The PDK used here is ASAP7 with modified .lib files: the timing, capacitance and power values were changed, while the .lef, .gds and wire RC files are unchanged. All results below are for the modified .lib, and differ from what the original PDK gives.

===== src/rtl/vga_sync_if.sv =====
// vga_sync_if: bundles the pixel-rate input and the timing outputs of the
// VGA timing generator.
//   vgaClock    - divided pixel-rate level (sampled, never used as a clock)
//   hsync/vsync - registered sync pulses
//   video_on    - current pixel lies in the visible area
//   x/y         - current pixel column / line
//   frame_start - one-clk pulse when coordinates return to (0,0)
// master: the timing generator; slave: the pixel renderer side.
interface vga_sync_if;
   logic       vgaClock;
   logic       hsync;
   logic       vsync;
   logic       video_on;
   logic [9:0] x;
   logic [9:0] y;
   logic       frame_start;

   modport master (
      input  vgaClock,
      output hsync, vsync, video_on, x, y, frame_start
   );

   modport slave (
      output vgaClock,
      input  hsync, vsync, video_on, x, y, frame_start
   );
endinterface


===== src/rtl/vga_sync.sv =====
// vga_sync: 640x480 VGA timing generator. Runs on clk and advances one pixel
// per rising edge of the vgaClock level. All outputs are registered and lag
// the internal counters by one clk.
//   clk   - system clock
//   reset - asynchronous, active-high reset
//   vga   - vga_sync_if master: vgaClock in; hsync, vsync, video_on, x, y,
//           frame_start out
module vga_sync #(
   parameter int unsigned H_VISIBLE = 640,
   parameter int unsigned H_FP      = 16,
   parameter int unsigned H_SYNC    = 96,
   parameter int unsigned H_BP      = 48,
   parameter int unsigned V_VISIBLE = 480,
   parameter int unsigned V_FP      = 10,
   parameter int unsigned V_SYNC    = 2,
   parameter int unsigned V_BP      = 33,
   parameter bit          SYNC_POL  = 1'b0
) (
   input logic         clk,
   input logic         reset,
   vga_sync_if.master  vga
);
   localparam int unsigned H_TOTAL = H_VISIBLE + H_FP + H_SYNC + H_BP;
   localparam int unsigned V_TOTAL = V_VISIBLE + V_FP + V_SYNC + V_BP;

   localparam logic [9:0] H_LAST = 10'(H_TOTAL - 1);
   localparam logic [9:0] V_LAST = 10'(V_TOTAL - 1);
   localparam logic [9:0] H_VIS  = 10'(H_VISIBLE);
   localparam logic [9:0] V_VIS  = 10'(V_VISIBLE);
   localparam logic [9:0] HS_BEG = 10'(H_VISIBLE + H_FP);
   localparam logic [9:0] VS_BEG = 10'(V_VISIBLE + V_FP);
   // Sync end bounds kept 11 bits wide so a sync region reaching the last
   // count of a 1024 total still compares correctly.
   localparam logic [10:0] HS_END = 11'(H_VISIBLE + H_FP + H_SYNC);
   localparam logic [10:0] VS_END = 11'(V_VISIBLE + V_FP + V_SYNC);

   logic       vclk_q;
   logic       tick;
   logic [9:0] h_cnt_q, h_cnt_d;
   logic [9:0] v_cnt_q, v_cnt_d;
   // Marks the cycle in which the counters sit at (0,0) because of a frame
   // wrap, so a reset-entered (0,0) never raises frame_start.
   logic       wrap_q, wrap_d;

   logic [9:0] x_q, x_d;
   logic [9:0] y_q, y_d;
   logic       vid_q, vid_d;
   logic       hs_q, hs_d;
   logic       vs_q, vs_d;
   logic       fs_q, fs_d;

   assign tick = vga.vgaClock & ~vclk_q;

   always_comb begin
      h_cnt_d = h_cnt_q;
      v_cnt_d = v_cnt_q;
      wrap_d  = 1'b0;
      if (tick) begin
         if (h_cnt_q == H_LAST) begin
            h_cnt_d = '0;
            if (v_cnt_q == V_LAST) begin
               v_cnt_d = '0;
               wrap_d  = 1'b1;
            end else begin
               v_cnt_d = v_cnt_q + 10'd1;
            end
         end else begin
            h_cnt_d = h_cnt_q + 10'd1;
         end
      end
   end

   always_comb begin
      x_d   = h_cnt_q;
      y_d   = v_cnt_q;
      vid_d = (h_cnt_q < H_VIS) && (v_cnt_q < V_VIS);
      hs_d  = ~SYNC_POL;
      vs_d  = ~SYNC_POL;
      if ((h_cnt_q >= HS_BEG) && ({1'b0, h_cnt_q} < HS_END)) hs_d = SYNC_POL;
      if ((v_cnt_q >= VS_BEG) && ({1'b0, v_cnt_q} < VS_END)) vs_d = SYNC_POL;
      fs_d  = wrap_q;
   end

   always_ff @(posedge clk or posedge reset) begin
      if (reset) begin
         vclk_q  <= 1'b0;
         h_cnt_q <= '0;
         v_cnt_q <= '0;
         wrap_q  <= 1'b0;
         x_q     <= '0;
         y_q     <= '0;
         vid_q   <= 1'b0;
         hs_q    <= ~SYNC_POL;
         vs_q    <= ~SYNC_POL;
         fs_q    <= 1'b0;
      end else begin
         vclk_q  <= vga.vgaClock;
         h_cnt_q <= h_cnt_d;
         v_cnt_q <= v_cnt_d;
         wrap_q  <= wrap_d;
         x_q     <= x_d;
         y_q     <= y_d;
         vid_q   <= vid_d;
         hs_q    <= hs_d;
         vs_q    <= vs_d;
         fs_q    <= fs_d;
      end
   end

   assign vga.x           = x_q;
   assign vga.y           = y_q;
   assign vga.video_on    = vid_q;
   assign vga.hsync       = hs_q;
   assign vga.vsync       = vs_q;
   assign vga.frame_start = fs_q;
endmodule


===== src/flat_wrapper.sv =====
// flat-port wrapper written by rule: the top's interface ports become plain ports
module vga_sync_flat 
#(
   parameter int unsigned H_VISIBLE = 640,
   parameter int unsigned H_FP      = 16,
   parameter int unsigned H_SYNC    = 96,
   parameter int unsigned H_BP      = 48,
   parameter int unsigned V_VISIBLE = 480,
   parameter int unsigned V_FP      = 10,
   parameter int unsigned V_SYNC    = 2,
   parameter int unsigned V_BP      = 33,
   parameter bit          SYNC_POL  = 1'b0
)
  (clk, reset, vga_vgaClock, vga_hsync, vga_vsync, vga_video_on, vga_x, vga_y, vga_frame_start);
  vga_sync_if vga_i ();
  input logic clk;
  input logic reset;
  input wire logic [$bits(vga_i.vgaClock)-1:0] vga_vgaClock;
  output wire logic [$bits(vga_i.hsync)-1:0] vga_hsync;
  output wire logic [$bits(vga_i.vsync)-1:0] vga_vsync;
  output wire logic [$bits(vga_i.video_on)-1:0] vga_video_on;
  output wire logic [$bits(vga_i.x)-1:0] vga_x;
  output wire logic [$bits(vga_i.y)-1:0] vga_y;
  output wire logic [$bits(vga_i.frame_start)-1:0] vga_frame_start;
  assign vga_i.vgaClock = vga_vgaClock;
  assign vga_hsync = vga_i.hsync;
  assign vga_vsync = vga_i.vsync;
  assign vga_video_on = vga_i.video_on;
  assign vga_x = vga_i.x;
  assign vga_y = vga_i.y;
  assign vga_frame_start = vga_i.frame_start;
  vga_sync #(.H_VISIBLE(H_VISIBLE), .H_FP(H_FP), .H_SYNC(H_SYNC), .H_BP(H_BP), .V_VISIBLE(V_VISIBLE), .V_FP(V_FP), .V_SYNC(V_SYNC), .V_BP(V_BP), .SYNC_POL(SYNC_POL)) u_core (.clk(clk), .reset(reset), .vga(vga_i));
endmodule

===== config.mk =====
export PLATFORM = asap7
export DESIGN_NAME = vga_sync_flat
export DESIGN_NICKNAME = d
export VERILOG_FILES = /design/src/rtl/vga_sync_if.sv /design/src/rtl/vga_sync.sv /design/src/flat_wrapper.sv
export SDC_FILE = /design/constraint.sdc
export NUM_CORES = 1
export LEC_CHECK = 0
export BUFFER_PORTS_ARGS = -buffer_cell BUFx4_ASAP7_75t_R
export CORE_MARGIN = 1
export CORE_UTILIZATION = 60
export CORNER = TC
export CTS_BUF_LIST = BUFx16f_ASAP7_75t_R
export CTS_CLUSTER_DIAMETER = 5
export DETAILED_ROUTE_END_ITERATION = 12
export PLACE_DENSITY = 0.95
export SYNTH_ARGS = -nofsm -noshare
export SYNTH_HDL_FRONTEND = slang
export SYNTH_SLANG_ARGS = --single-unit
export TC_NLDM_LIB_FILES = /design/modified/asap7sc7p5t_AO_RVT_TT_nldm_211120.lib /design/modified/asap7sc7p5t_INVBUF_RVT_TT_nldm_220122.lib /design/modified/asap7sc7p5t_OA_RVT_TT_nldm_211120.lib /design/modified/asap7sc7p5t_SIMPLE_RVT_TT_nldm_211120.lib /design/modified/asap7sc7p5t_SEQ_RVT_TT_nldm_220123.lib

===== constraint.sdc =====
# times in ps, capacitances in fF
create_clock -name clk -period 510 [get_ports clk]
set_input_delay 76.5 -clock clk [delete_from_list [all_inputs] [get_ports clk]]
set_output_delay 76.5 -clock clk [all_outputs]
set_load 2 [all_outputs]

===== asap7_excerpts/config.mk =====
# Some lines of asap7/config.mk
# A value set with ?= is a default, which the design's own settings replace.
export DONT_USE_CELLS          = *x1p*_ASAP7* *xp*_ASAP7*
export DONT_USE_CELLS          += SDF* ICG*
export MIN_ROUTING_LAYER       ?= M2
export MIN_CLK_ROUTING_LAYER   ?= M4
export MAX_ROUTING_LAYER       ?= M7

===== asap7_excerpts/tech.lef =====
# Some lines of asap7/lef/asap7_tech_1x_201209.lef
LAYER M2
  TYPE ROUTING ;
  DIRECTION HORIZONTAL ;
  WIDTH 0.018 ;
  PITCH 0.045 0.036 ;
END M2
LAYER M3
  TYPE ROUTING ;
  DIRECTION VERTICAL ;
  PITCH 0.036 ;
  WIDTH 0.018 ;
END M3
LAYER M4
  TYPE ROUTING ;
  DIRECTION HORIZONTAL ;
  PITCH 0.048 ;
  WIDTH 0.024 ;
END M4
LAYER M5
  TYPE ROUTING ;
  DIRECTION VERTICAL ;
  PITCH 0.048 ;
  WIDTH 0.024 ;
END M5
LAYER M6
  TYPE ROUTING ;
  DIRECTION HORIZONTAL ;
  PITCH 0.064 ;
  WIDTH 0.032 ;
END M6
LAYER M7
  TYPE ROUTING ;
  DIRECTION VERTICAL ;
  PITCH 0.064 ;
  WIDTH 0.032 ;
  TYPE ROUTING ;
  DIRECTION VERTICAL ;
END M7
# Some lines of asap7/lef/asap7sc7p5t_28_R_1x_220121a.lef
SITE asap7sc7p5t
  CLASS CORE ;
  SIZE 0.054 BY 0.270 ;
END asap7sc7p5t

===== asap7_excerpts/setRC.tcl =====
# Some lines of asap7/setRC.tcl
# kohm/um and fF/um, for estimates until the routed wires are extracted.
set_layer_rc -layer M2 -resistance 4.62311E-02 -capacitance 1.84542E-01
set_layer_rc -layer M3 -resistance 3.63251E-02 -capacitance 1.53955E-01
set_layer_rc -layer M4 -resistance 2.03083E-02 -capacitance 1.89434E-01
set_layer_rc -layer M5 -resistance 1.93005E-02 -capacitance 1.71593E-01
set_layer_rc -layer M6 -resistance 1.18619E-02 -capacitance 1.76146E-01
set_layer_rc -layer M7 -resistance 1.25311E-02 -capacitance 1.47030E-01
set_wire_rc -signal -resistance 3.23151E-02 -capacitance 1.73323E-01
set_wire_rc -clock -resistance 5.13971E-02 -capacitance 1.44549E-01

===== asap7_excerpts/modified/cells.lib =====
/* modified .lib: these are not the original PDK's values */
/* Excerpt of the modified library that the flow read. It holds, for a selection of cell families,
   the type with the most total area after synthesis. It also covers part of the worst setup path
   after layout. Some of that path's arcs have their delay table, with only the index points near
   the path's slews and loads. Where several tables fit an arc's edges, the slowest sets its delay;
   tables that set no delay on this path are left out. The other tables are samples, cut to their
   first index points. All files have the units and conditions of the first. Everything else is left
   out. */
/* /design/modified/asap7sc7p5t_AO_RVT_TT_nldm_211120.lib (modified) */
library (asap7sc7p5t_AO_RVT_TT_nldm_211120) {
  delay_model : table_lookup;
  capacitive_load_unit (1,ff);
  leakage_power_unit : "1pW";
  time_unit : "1ps";
  voltage_unit : "1V";
  input_threshold_pct_fall : 50;
  input_threshold_pct_rise : 50;
  nom_voltage : 0.7;
  output_threshold_pct_fall : 50;
  output_threshold_pct_rise : 50;
  slew_lower_threshold_pct_fall : 10;
  slew_lower_threshold_pct_rise : 10;
  slew_upper_threshold_pct_fall : 90;
  slew_upper_threshold_pct_rise : 90;
  lu_table_template (delay_template_7x7_x1) {
    variable_1 : input_net_transition;
    variable_2 : total_output_net_capacitance;
  }
  cell (AO21x1_ASAP7_75t_R) {
    area : 0.08748;
    leakage_power () {
      value : 202.626;
    }
    pin (Y) {
      direction : output;
      function : "(A1 * A2) + (B)";
      timing () {
        related_pin : "A1";
        timing_sense : positive_unate;
        timing_type : combinational;
        cell_rise (delay_template_7x7_x1) {
          index_1 ("5, 10, 20");
          index_2 ("0.72, 1.44");
          values ( \
            "11.4434, 13.6894", \
            "12.2038, 14.4487", \
            "13.6005, 15.8478" \
          );
        }
      }
    }
    pin (A1) {
      direction : input;
      capacitance : 0.461501;
    }
    pin (A2) {
      direction : input;
      capacitance : 0.473117;
    }
    pin (B) {
      direction : input;
      capacitance : 0.473712;
    }
  }
}
/* /design/modified/asap7sc7p5t_INVBUF_RVT_TT_nldm_220122.lib (modified) */
library (asap7sc7p5t_INVBUF_RVT_TT_nldm_211120) {
  lu_table_template (delay_template_7x7_x1) {
    variable_1 : input_net_transition;
    variable_2 : total_output_net_capacitance;
  }
  power_lut_template (power_template_7x7_x1) {
    variable_1 : input_transition_time;
    variable_2 : total_output_net_capacitance;
  }
  cell (BUFx6f_ASAP7_75t_R) {
    area : 0.1458;
    leakage_power () {
      value : 699.855;
    }
    pin (Y) {
      direction : output;
      function : "A";
      timing () {
        related_pin : "A";
        timing_sense : positive_unate;
        timing_type : combinational;
        cell_rise (delay_template_7x7_x1) {
          index_1 ("5, 10, 20");
          index_2 ("2.88, 5.76");
          values ( \
            "13.3669, 15.5705", \
            "14.9421, 17.1411", \
            "17.9502, 20.1403" \
          );
        }
      }
    }
    pin (A) {
      direction : input;
      capacitance : 1.3833;
    }
  }
  cell (INVx1_ASAP7_75t_R) {
    area : 0.04374;
    leakage_power () {
      value : 67.018;
    }
    pin (Y) {
      direction : output;
      function : "!A";
      internal_power () {
        related_pin : "A";
        rise_power (power_template_7x7_x1) {
          index_1 ("5, 10, 20");
          index_2 ("0.72, 1.44");
          values ( \
            "0.0923978, 0.0948153", \
            "0.0883401, 0.0906209", \
            "0.0869174, 0.0883591" \
          );
        }
      }
    }
    pin (A) {
      direction : input;
      capacitance : 0.644725;
    }
  }
  cell (INVx2_ASAP7_75t_R) {
    area : 0.05832;
    pin (Y) {
      direction : output;
      function : "!A";
      timing () {
        related_pin : "A";
        timing_sense : negative_unate;
        timing_type : combinational;
        cell_fall (delay_template_7x7_x1) {
          index_1 ("40, 80, 160");
          index_2 ("1.44, 2.88");
          values ( \
            "12.9778, 17.7929", \
            "16.9326, 23.5933", \
            "21.8287, 31.0414" \
          );
        }
      }
    }
    pin (A) {
      direction : input;
      capacitance : 1.24052;
    }
  }
}
/* /design/modified/asap7sc7p5t_OA_RVT_TT_nldm_211120.lib (modified) */
library (asap7sc7p5t_OA_RVT_TT_nldm_211120) {
  lu_table_template (delay_template_7x7_x1) {
    variable_1 : input_net_transition;
    variable_2 : total_output_net_capacitance;
  }
  cell (OAI21x1_ASAP7_75t_R) {
    area : 0.11664;
    leakage_power () {
      value : 148.49;
    }
    pin (Y) {
      direction : output;
      function : "(!A1 * !A2) + (!B)";
      timing () {
        related_pin : "A1";
        timing_sense : negative_unate;
        timing_type : combinational;
        cell_rise (delay_template_7x7_x1) {
          index_1 ("5, 10, 20");
          index_2 ("0.72, 1.44");
          values ( \
            "6.81886, 8.69972", \
            "7.82008, 9.71982", \
            "9.89683, 11.8952" \
          );
        }
      }
    }
    pin (A1) {
      direction : input;
      capacitance : 1.29038;
    }
    pin (A2) {
      direction : input;
      capacitance : 1.1049;
    }
    pin (B) {
      direction : input;
      capacitance : 1.4508;
    }
  }
}
/* /design/modified/asap7sc7p5t_SIMPLE_RVT_TT_nldm_211120.lib (modified) */
library (asap7sc7p5t_SIMPLE_RVT_TT_nldm_211120) {
  lu_table_template (delay_template_7x7_x1) {
    variable_1 : input_net_transition;
    variable_2 : total_output_net_capacitance;
  }
  power_lut_template (power_template_7x7_x1) {
    variable_1 : input_transition_time;
    variable_2 : total_output_net_capacitance;
  }
  cell (AND3x1_ASAP7_75t_R) {
    area : 0.08748;
    leakage_power () {
      value : 147.11;
    }
    pin (Y) {
      direction : output;
      function : "(A * B * C)";
      timing () {
        related_pin : "A";
        timing_sense : positive_unate;
        timing_type : combinational;
        cell_rise (delay_template_7x7_x1) {
          index_1 ("5, 10");
          index_2 ("0.72, 1.44");
          values ( \
            "15.7703, 18.4936", \
            "16.7033, 19.4607" \
          );
        }
      }
    }
    pin (A) {
      direction : input;
      capacitance : 0.607448;
    }
    pin (B) {
      direction : input;
      capacitance : 0.569605;
    }
    pin (C) {
      direction : input;
      capacitance : 0.568859;
    }
  }
  cell (NAND2x1_ASAP7_75t_R) {
    area : 0.08748;
    leakage_power () {
      value : 197.069;
    }
    pin (Y) {
      direction : output;
      function : "(!A) + (!B)";
      timing () {
        related_pin : "A";
        timing_sense : negative_unate;
        timing_type : combinational;
        cell_rise (delay_template_7x7_x1) {
          index_1 ("5, 10");
          index_2 ("0.72, 1.44, 2.88");
          values ( \
            "6.74512, 8.67185, 12.4298", \
            "7.86013, 9.8501, 13.5955" \
          );
        }
      }
    }
    pin (A) {
      direction : input;
      capacitance : 1.03969;
    }
    pin (B) {
      direction : input;
      capacitance : 1.03985;
    }
  }
  cell (NOR2x1_ASAP7_75t_R) {
    area : 0.08748;
    leakage_power () {
      value : 159.202;
    }
    pin (Y) {
      direction : output;
      function : "(!A * !B)";
      timing () {
        related_pin : "A";
        timing_sense : negative_unate;
        timing_type : combinational;
        cell_rise (delay_template_7x7_x1) {
          index_1 ("5, 10, 20");
          index_2 ("0.72, 1.44, 2.88");
          values ( \
            "5.50771, 7.17269, 10.4527", \
            "6.40001, 8.07812, 11.3752", \
            "7.81672, 9.68403, 12.9988" \
          );
        }
      }
    }
    pin (A) {
      direction : input;
      capacitance : 0.811102;
    }
    pin (B) {
      direction : input;
      capacitance : 0.823916;
    }
  }
  cell (OR3x1_ASAP7_75t_R) {
    area : 0.08748;
    leakage_power () {
      value : 212.391;
    }
    pin (Y) {
      direction : output;
      function : "(A) + (B) + (C)";
    }
    pin (A) {
      direction : input;
      capacitance : 0.490952;
    }
    pin (B) {
      direction : input;
      capacitance : 0.459041;
    }
    pin (C) {
      direction : input;
      capacitance : 0.459279;
    }
  }
  cell (OR4x1_ASAP7_75t_R) {
    area : 0.10206;
    pin (Y) {
      direction : output;
      function : "(A) + (B) + (C) + (D)";
      timing () {
        related_pin : "C";
        timing_sense : positive_unate;
        timing_type : combinational;
        cell_fall (delay_template_7x7_x1) {
          index_1 ("20, 40");
          index_2 ("2.88, 5.76, 11.52");
          values ( \
            "28.8367, 35.2429, 46.6715", \
            "31.0607, 37.4541, 48.9028" \
          );
        }
      }
    }
    pin (A) {
      direction : input;
      capacitance : 0.494825;
    }
    pin (B) {
      direction : input;
      capacitance : 0.45804;
    }
    pin (C) {
      direction : input;
      capacitance : 0.454655;
    }
    pin (D) {
      direction : input;
      capacitance : 0.470803;
    }
  }
  cell (TIEHIx1_ASAP7_75t_R) {
    area : 0.04374;
    leakage_power () {
      value : 1.39416;
    }
    pin (H) {
      direction : output;
      function : "1";
    }
  }
  cell (XNOR2x1_ASAP7_75t_R) {
    area : 0.17496;
    pin (Y) {
      direction : output;
      function : "(A * B) + (!A * !B)";
      timing () {
        related_pin : "B";
        timing_sense : negative_unate;
        timing_type : combinational;
        when : "!A";
        cell_rise (delay_template_7x7_x1) {
          index_1 ("10, 20");
          index_2 ("0.72, 1.44");
          values ( \
            "12.0779, 15.1497", \
            "14.6719, 17.9536" \
          );
        }
      }
    }
    pin (A) {
      direction : input;
      capacitance : 1.86906;
    }
    pin (B) {
      direction : input;
      capacitance : 1.86511;
    }
  }
  cell (XNOR2x2_ASAP7_75t_R) {
    area : 0.16038;
    leakage_power () {
      value : 347.709;
    }
    pin (Y) {
      direction : output;
      function : "(A * B) + (!A * !B)";
      internal_power () {
        related_pin : "B";
        when : "!A";
        rise_power (power_template_7x7_x1) {
          index_1 ("5, 10");
          index_2 ("1.44, 2.88, 5.76");
          values ( \
            "0.631701, 0.641812, 0.651748", \
            "0.626594, 0.636286, 0.645858" \
          );
        }
      }
    }
    pin (A) {
      direction : input;
      capacitance : 1.19637;
    }
    pin (B) {
      direction : input;
      capacitance : 1.15663;
    }
  }
}
/* /design/modified/asap7sc7p5t_SEQ_RVT_TT_nldm_220123.lib (modified) */
library (asap7sc7p5t_SEQ_RVT_TT_nldm_220123) {
  lu_table_template (delay_template_7x7) {
    variable_1 : input_net_transition;
    variable_2 : total_output_net_capacitance;
  }
  power_lut_template (passive_power_template_7x1) {
    variable_1 : input_transition_time;
  }
  cell (DFFASRHQNx1_ASAP7_75t_R) {
    area : 0.37908;
    leakage_power () {
      value : 438.604;
    }
    pin (QN) {
      direction : output;
      function : "IQN";
      timing () {
        related_pin : "CLK";
        timing_sense : non_unate;
        timing_type : rising_edge;
        cell_rise (delay_template_7x7) {
          index_1 ("5, 10, 20");
          index_2 ("2.88, 5.76");
          values ( \
            "72.8018, 88.6017", \
            "74.738, 90.539", \
            "78.5052, 94.3006" \
          );
        }
      }
    }
    pin (CLK) {
      direction : input;
      capacitance : 0.467528;
      internal_power () {
        when : "(!D * !RESETN * !SETN * !QN)";
        rise_power (passive_power_template_7x1) {
          index_1 ("5, 10");
          values ( \
            "0.218951, 0.216569" \
          );
        }
      }
    }
    pin (D) {
      direction : input;
      capacitance : 0.567296;
    }
    pin (RESETN) {
      direction : input;
      capacitance : 0.747188;
    }
    pin (SETN) {
      direction : input;
      capacitance : 1.09024;
    }
    ff (IQN,IQNN) {
      clear : "!SETN";
      clocked_on : "CLK";
      next_state : "!D";
      preset : "!RESETN";
    }
  }
}

(results with the modified .lib)
Word-level counts from Yosys, hierarchy flattened
Cells that the tools add are included.
{"block": "word_totals", "wordCells": 33, "regBits": 46}
{"block": "classes", "order_cmp": 6, "bitwise": 2, "muxes": 7, "addsub": 2, "eq_ne": 2, "reduce_logical": 4}
{"op": "$add A10 B1 Y10 const B", "n": 2}
{"op": "$eq A10 B10 Y1 const B", "n": 2}
{"op": "$lt A10 B10 Y1 const B", "n": 2}
{"op": "$lt A10 B9 Y1 const B", "n": 2}
{"op": "$mux W10", "n": 2}
{"op": "$ge A10 B10 Y1 const B", "n": 1}
{"op": "$ge A10 B9 Y1 const B", "n": 1}
{"op": "$mux W1", "n": 5}
{"op": "$logic_and A1 B1 Y1", "n": 3}
{"op": "$reduce_and A2 Y1", "n": 1}
{"op": "$and A1 B1 Y1", "n": 1}
{"op": "$not A1 Y1", "n": 1}

Longest topological paths before layout
{"block": "logic_depth", "word_depth": 4, "mapped_depth": 7, "mapped_depth_nobuf": 5}

Least setup slack after synthesis
OpenSTA, ideal clock, no wires.
{"block": "synth_timing", "path_kind": "register to register", "from": "register u_core.h_cnt_q[4]", "to": "register u_core.v_cnt_q[8]", "slack_ps": 265.5, "setup_ps": 29.5, "path_stages_with_launch": 8, "n_path_buf": 2, "period_less_slack_ps": 244.5, "arrival_time_ps": 215.0, "cell_sequence": "DFFASRHQNx1 -> OR3x1 -> OR4x1 -> BUFx6f -> OR4x1 -> BUFx6f -> OR4x2 -> XNOR2x1"}
{"block": "synth_between", "elab_chain_len": 2}
{"element": "start: declaration", "line_no": "vga_sync.sv:39", "text": "logic [9:0] h_cnt_q, h_cnt_d;"}
{"element": "start signal: assignment", "line_no": "vga_sync.sv:98", "text": "h_cnt_q <= h_cnt_d;"}
{"element": "$eq A10 B10 Y1", "line_no": "vga_sync.sv:59", "text": "if (h_cnt_q == H_LAST) begin"}
{"element": "$reduce_and A2 Y1 (no line)"}
{"element": "end signal: assignment", "line_no": "vga_sync.sv:99", "text": "v_cnt_q <= v_cnt_d;"}
{"element": "end: declaration", "line_no": "vga_sync.sv:40", "text": "logic [9:0] v_cnt_q, v_cnt_d;"}
No other way between the ends.
A chain may end at the register's enable or synchronous reset.

Final worst setup path
{"block": "layout_timing", "from": "register u_core.h_cnt_q[7]", "to": "register u_core.v_cnt_q[8]"}
The elaborated chain is that of the path after synthesis.

Cells and area after synthesis, for the excerpt's cell types
{"cell_type": "DFFASRHQNx1", "n": 46, "total_area_um2": 17.438}
{"cell_type": "INVx1", "n": 46, "total_area_um2": 2.012}
{"cell_type": "XNOR2x2", "n": 9, "total_area_um2": 1.443}
{"cell_type": "OR3x1", "n": 9, "total_area_um2": 0.787}
{"cell_type": "OAI21x1", "n": 6, "total_area_um2": 0.700}
{"cell_type": "OR4x1", "n": 6, "total_area_um2": 0.612}
{"cell_type": "AND3x1", "n": 6, "total_area_um2": 0.525}
{"cell_type": "XNOR2x1", "n": 2, "total_area_um2": 0.350}
{"cell_type": "BUFx6f", "n": 2, "total_area_um2": 0.292}
{"cell_type": "AO21x1", "n": 3, "total_area_um2": 0.262}
{"cell_type": "NOR2x1", "n": 3, "total_area_um2": 0.262}
{"cell_type": "INVx2", "n": 3, "total_area_um2": 0.175}
{"cell_type": "NAND2x1", "n": 2, "total_area_um2": 0.175}
{"cell_type": "TIEHIx1", "n": 1, "total_area_um2": 0.044}
{"cell_type": "types not in the excerpt (8)", "n": 16, "total_area_um2": 1.589}
{"cell_type": "total", "n": 160, "total_area_um2": 26.667}

Cell delays on the worst setup path of the routed design
Loads are pin plus wire capacitance. Wire resistance can move a delay away from a plain table lookup.
{"block": "layout_path_start", "path_kind": "register to register", "launch_clk_at_ps": 36.0}
{"cell_type": "DFFASRHQNx1", "pins": "CLK->QN", "edge_in_out": "rise->rise", "wire_delay_in_ps": 0.0, "input_slew_ps": 9.7, "load_cap_fF": 4.69, "arc_delay_ps": 84.3}
{"cell_type": "INVx2", "pins": "A->Y", "edge_in_out": "rise->fall", "wire_delay_in_ps": 0.6, "input_slew_ps": 63.7, "load_cap_fF": 2.33, "arc_delay_ps": 18.9}
{"cell_type": "OR5x1", "pins": "C->Y", "edge_in_out": "fall->fall", "wire_delay_in_ps": 0.1, "input_slew_ps": 22.2, "load_cap_fF": 4.48, "arc_delay_ps": 37.4}
{"cell_type": "OR4x1", "pins": "C->Y", "edge_in_out": "fall->fall", "wire_delay_in_ps": 0.8, "input_slew_ps": 26.2, "load_cap_fF": 5.56, "arc_delay_ps": 35.2}
{"cell_type": "OR4x2", "pins": "D->Y", "edge_in_out": "fall->fall", "wire_delay_in_ps": 0.5, "input_slew_ps": 28.1, "load_cap_fF": 1.89, "arc_delay_ps": 29.7}
{"cell_type": "XNOR2x1", "pins": "B->Y", "edge_in_out": "fall->rise", "wire_delay_in_ps": 0.0, "input_slew_ps": 11.2, "load_cap_fF": 0.88, "arc_delay_ps": 13.1}
{"block": "layout_capture", "arrival_time_ps": 256.7, "required_ps": 522.9, "slack_ps": 266.1}

(results with the modified .lib)
==> results.ini <==
[timing]
tightest_slew_ps = 198
rsz0062_at_grt = false
slew_headroom_pct = 38.2
setup_viol = 0
whs_ps = 47.8
max_clock_freq_ghz = 4.10
fin_crit_sh_pct = 47.8
drv_slew = 0
clock_skew_ps = 3.21
period_minus_slack_ps = 244
fin_setup_tns_ps = 0
finalHoldViolCount = 0

[setup_path]
crit_path_end_kind = register
r2r_end = u_core.v_cnt_q[8]
r2r_cells = 5
cp_top_family = simple AND/OR/NAND/NOR gates
worstPathCellList = INVx2 > OR5x1 > OR4x1 > OR4x2 > XNOR2x1
cp_max_fo = 6
cp_slowest_cell = DFFASRHQNx1
slowest_delay_ps = 84
rr_startpoint = u_core.h_cnt_q[7]
required_ps = 523
rrSetupSlack_ps = 266
cp_num_buf_inv = 1
cp-start-kind = register
crit_arrival_ps = 257
worst-setup-path-type = register to register

[logic_synthesis]
synth.area.top_cells = DFFASRHQNx1 (65%), INVx1 (7.5%), XNOR2x2 (5.4%), OR3x1 (3.0%), OAI21x1 (2.6%)
yosysSeqAreaShare_pct = 65.4
yosysUniqueCellTypes = 22
yosys.area.top_type_share_pct = 65.4
yosysTopAreaCell = DFFASRHQNx1
ys.flop_type = DFFASRHQNx1
avgSynthCellArea_um2 = 0.167
synthArstFlopShare_pct = 100
yosysWarnings = 1
syn-cell-area_um2 = 26.7
ys_ff_latch = 46
synth_cells = 160

[run]
drv_cap = 0

[final_layout]
diodes = 0
nNetsFinal = 238
final_cell_mix = INVx1 (47), DFFASRHQNx1 (46), TIEHIx1 (46), BUFx4 (26)
layout-drive-gt1-share_pct = 22.9
area_growth_pct = 28.8
final_common_cell = INVx1

[placed_design]
hpwl_um = 281
gpl.final_weighted_congestion = 0.491
io_buffers = 26

[cts]
cts_tree = done
cts_root_buf = BUFx16f
clkLatencyLatePin_ps = 38
numCtsBuffers = 5
hold_buffers = 0
cts.sinks = 46
cts_buffer_depth = 2
postCtsSetupBuffers = 0
cts_resized = 0
clk_pin_slew_ps = 10
htreeDepth = 2

[floorplanning]
die_height_um = 8.67
rows = 24
io_pins = 27
core_um2 = 42.7
initial_core_util_pct = 62.5
die_w_um = 8.67
die_area_um2 = 75.1

[routing]
drc = 0
wirelength_um = 410
dr.pass1.iters = 2
drtIter0Drc = 25
wl_per_cell_um = 1.44
final_antenna_net_count = 0
via_count = 1557
routed_via_density = 5.48

[power_and_ir_drop]
p_int_uw = 175
p_per_area_mw_per_mm2 = 7540
p_sw_share_pct = 32.4
seq_power_share_pct = 41.5
peakVddDrop_mv = 2.46
p_switching_uw = 83.8
leakagePower_nw = 41.2
combPwrFrac_pct = 20.8
pwr-share-clk_pct = 37.7

[worst_hold_path]
hold_start = vga_vgaClock
min_to = u_core.vclk_q
hold_depth = 1
hold_class = input port to register

[status]
status = completed

[global_routing]
grt_pass1_vias = 1409
grt_overflow = 0
grtUsageTotal_pct = 7.20
grt_pass1_wl_um = 672
grt_max_degree = 47

worst max path at each step:
stage | start | end | cells after the start
5_1_grt | u_core.h_cnt_q[7] | u_core.v_cnt_q[8] | 5
3_3_place_gp | vga_vgaClock | u_core.v_cnt_q[8] | 6
6_report | u_core.h_cnt_q[7] | u_core.v_cnt_q[8] | 5
3_5_place_dp | vga_vgaClock | u_core.v_cnt_q[8] | 6
4_1_cts | u_core.h_cnt_q[7] | u_core.v_cnt_q[8] | 5
2_1_floorplan | reset | u_core.vga.hsync | 1
final cells by class:
type / count / area, um^2
multi-input combinational: 61 / 6.63
tie: 46 / 2.01
inverter: 49 / 2.20
clock buffer: 6 / 1.92
timing repair buffer: 26 / 2.65
clock inverter: 2 / 0.0875
tap: 48 / 1.40
fill: 151 / 8.34
sequential: 46 / 17.4
flip-flops by register name (all words and copies together), names as in the netlist:
name / flops
u_core.fs_d: 1
u_core.h_cnt_q: 10
u_core.v_cnt_q: 10
u_core.vclk_q: 1
u_core.vga.frame_start: 1
u_core.vga.hsync: 1
u_core.vga.video_on: 1
u_core.vga.vsync: 1
u_core.vga.x: 10
u_core.vga.y: 10
synth_stat cells (2+ instances only):
library cell and n:
XNOR2x1 2, AND2x2 5, DFFASRHQNx1 46, OAI21x1 6, AND4x1 3, NAND2x1 2
OR4x1 6, XNOR2x2 9, OR5x1 3, INVx1 46, AO21x1 3, BUFx6f 2
OR3x1 9, NOR2x1 3, AND3x1 6, INVx2 3
logic make-up (layout without fill, tap and decap cells):
| group | Yosys count | in the layout | synth area share, % |
|---|---|---|---|
| buffers and inverters | 52 | 83 | 9.57 |
| flip-flops | 46 | 46 | 65.4 |
| AND/OR/NAND/NOR | 40 | 40 | 14.2 |
| XOR/XNOR | 11 | 11 | 6.72 |
| AO/OA/AOI/OAI | 10 | 10 | 3.99 |
| other | 1 | 46 | 0.164 |
metrics by stage:
stage / area (um^2) / worst slack (ps) / instances / utilization, % / total power [mW]
global route: 34.4 / 264 / 284 / 80.5 / 0.267
floorplan: 28.6 / 243 / 205 / - / 0.145
global placement: 32.3 / 262 / 276 / 75.8 / 0.161
detailed placement: 32.3 / 257 / 276 / 75.8 / 0.162
CTS: 34.4 / 268 / 284 / 80.5 / 0.260
finish: 34.4 / 266 / 284 / 80.5 / 0.259
routing by layer:
| layer | part of all wire [%] | routed length, um | vias up | global-route usage [%] |
|---|---|---|---|---|
| M1 | - | - | 582 | - |
| M2 | 31 | 128 | 841 | 14.9 |
| M3 | 56 | 230 | 117 | 15.3 |
| M4 | 9.0 | 37 | 17 | 2.22 |
| M5 | 3.4 | 14 | 0 | 2.83 |
| M6 | 0 | 0 | 0 | 0 |
| M7 | 0 | 0 | - | 0 |
power by group through the flow:
stage / Combinational [mW] / Clock (mW) / Sequential (mW)
3_5_place_dp: 0.0537 / 0 / 0.108
3_3_place_gp: 0.0532 / 0 / 0.108
4_1_cts: 0.0543 / 0.0983 / 0.107
6_report: 0.0539 / 0.0976 / 0.108
5_1_grt: 0.0564 / 0.102 / 0.109
2_1_floorplan: 0.0390 / 0 / 0.106
Power figures use the tool's default switching activity.
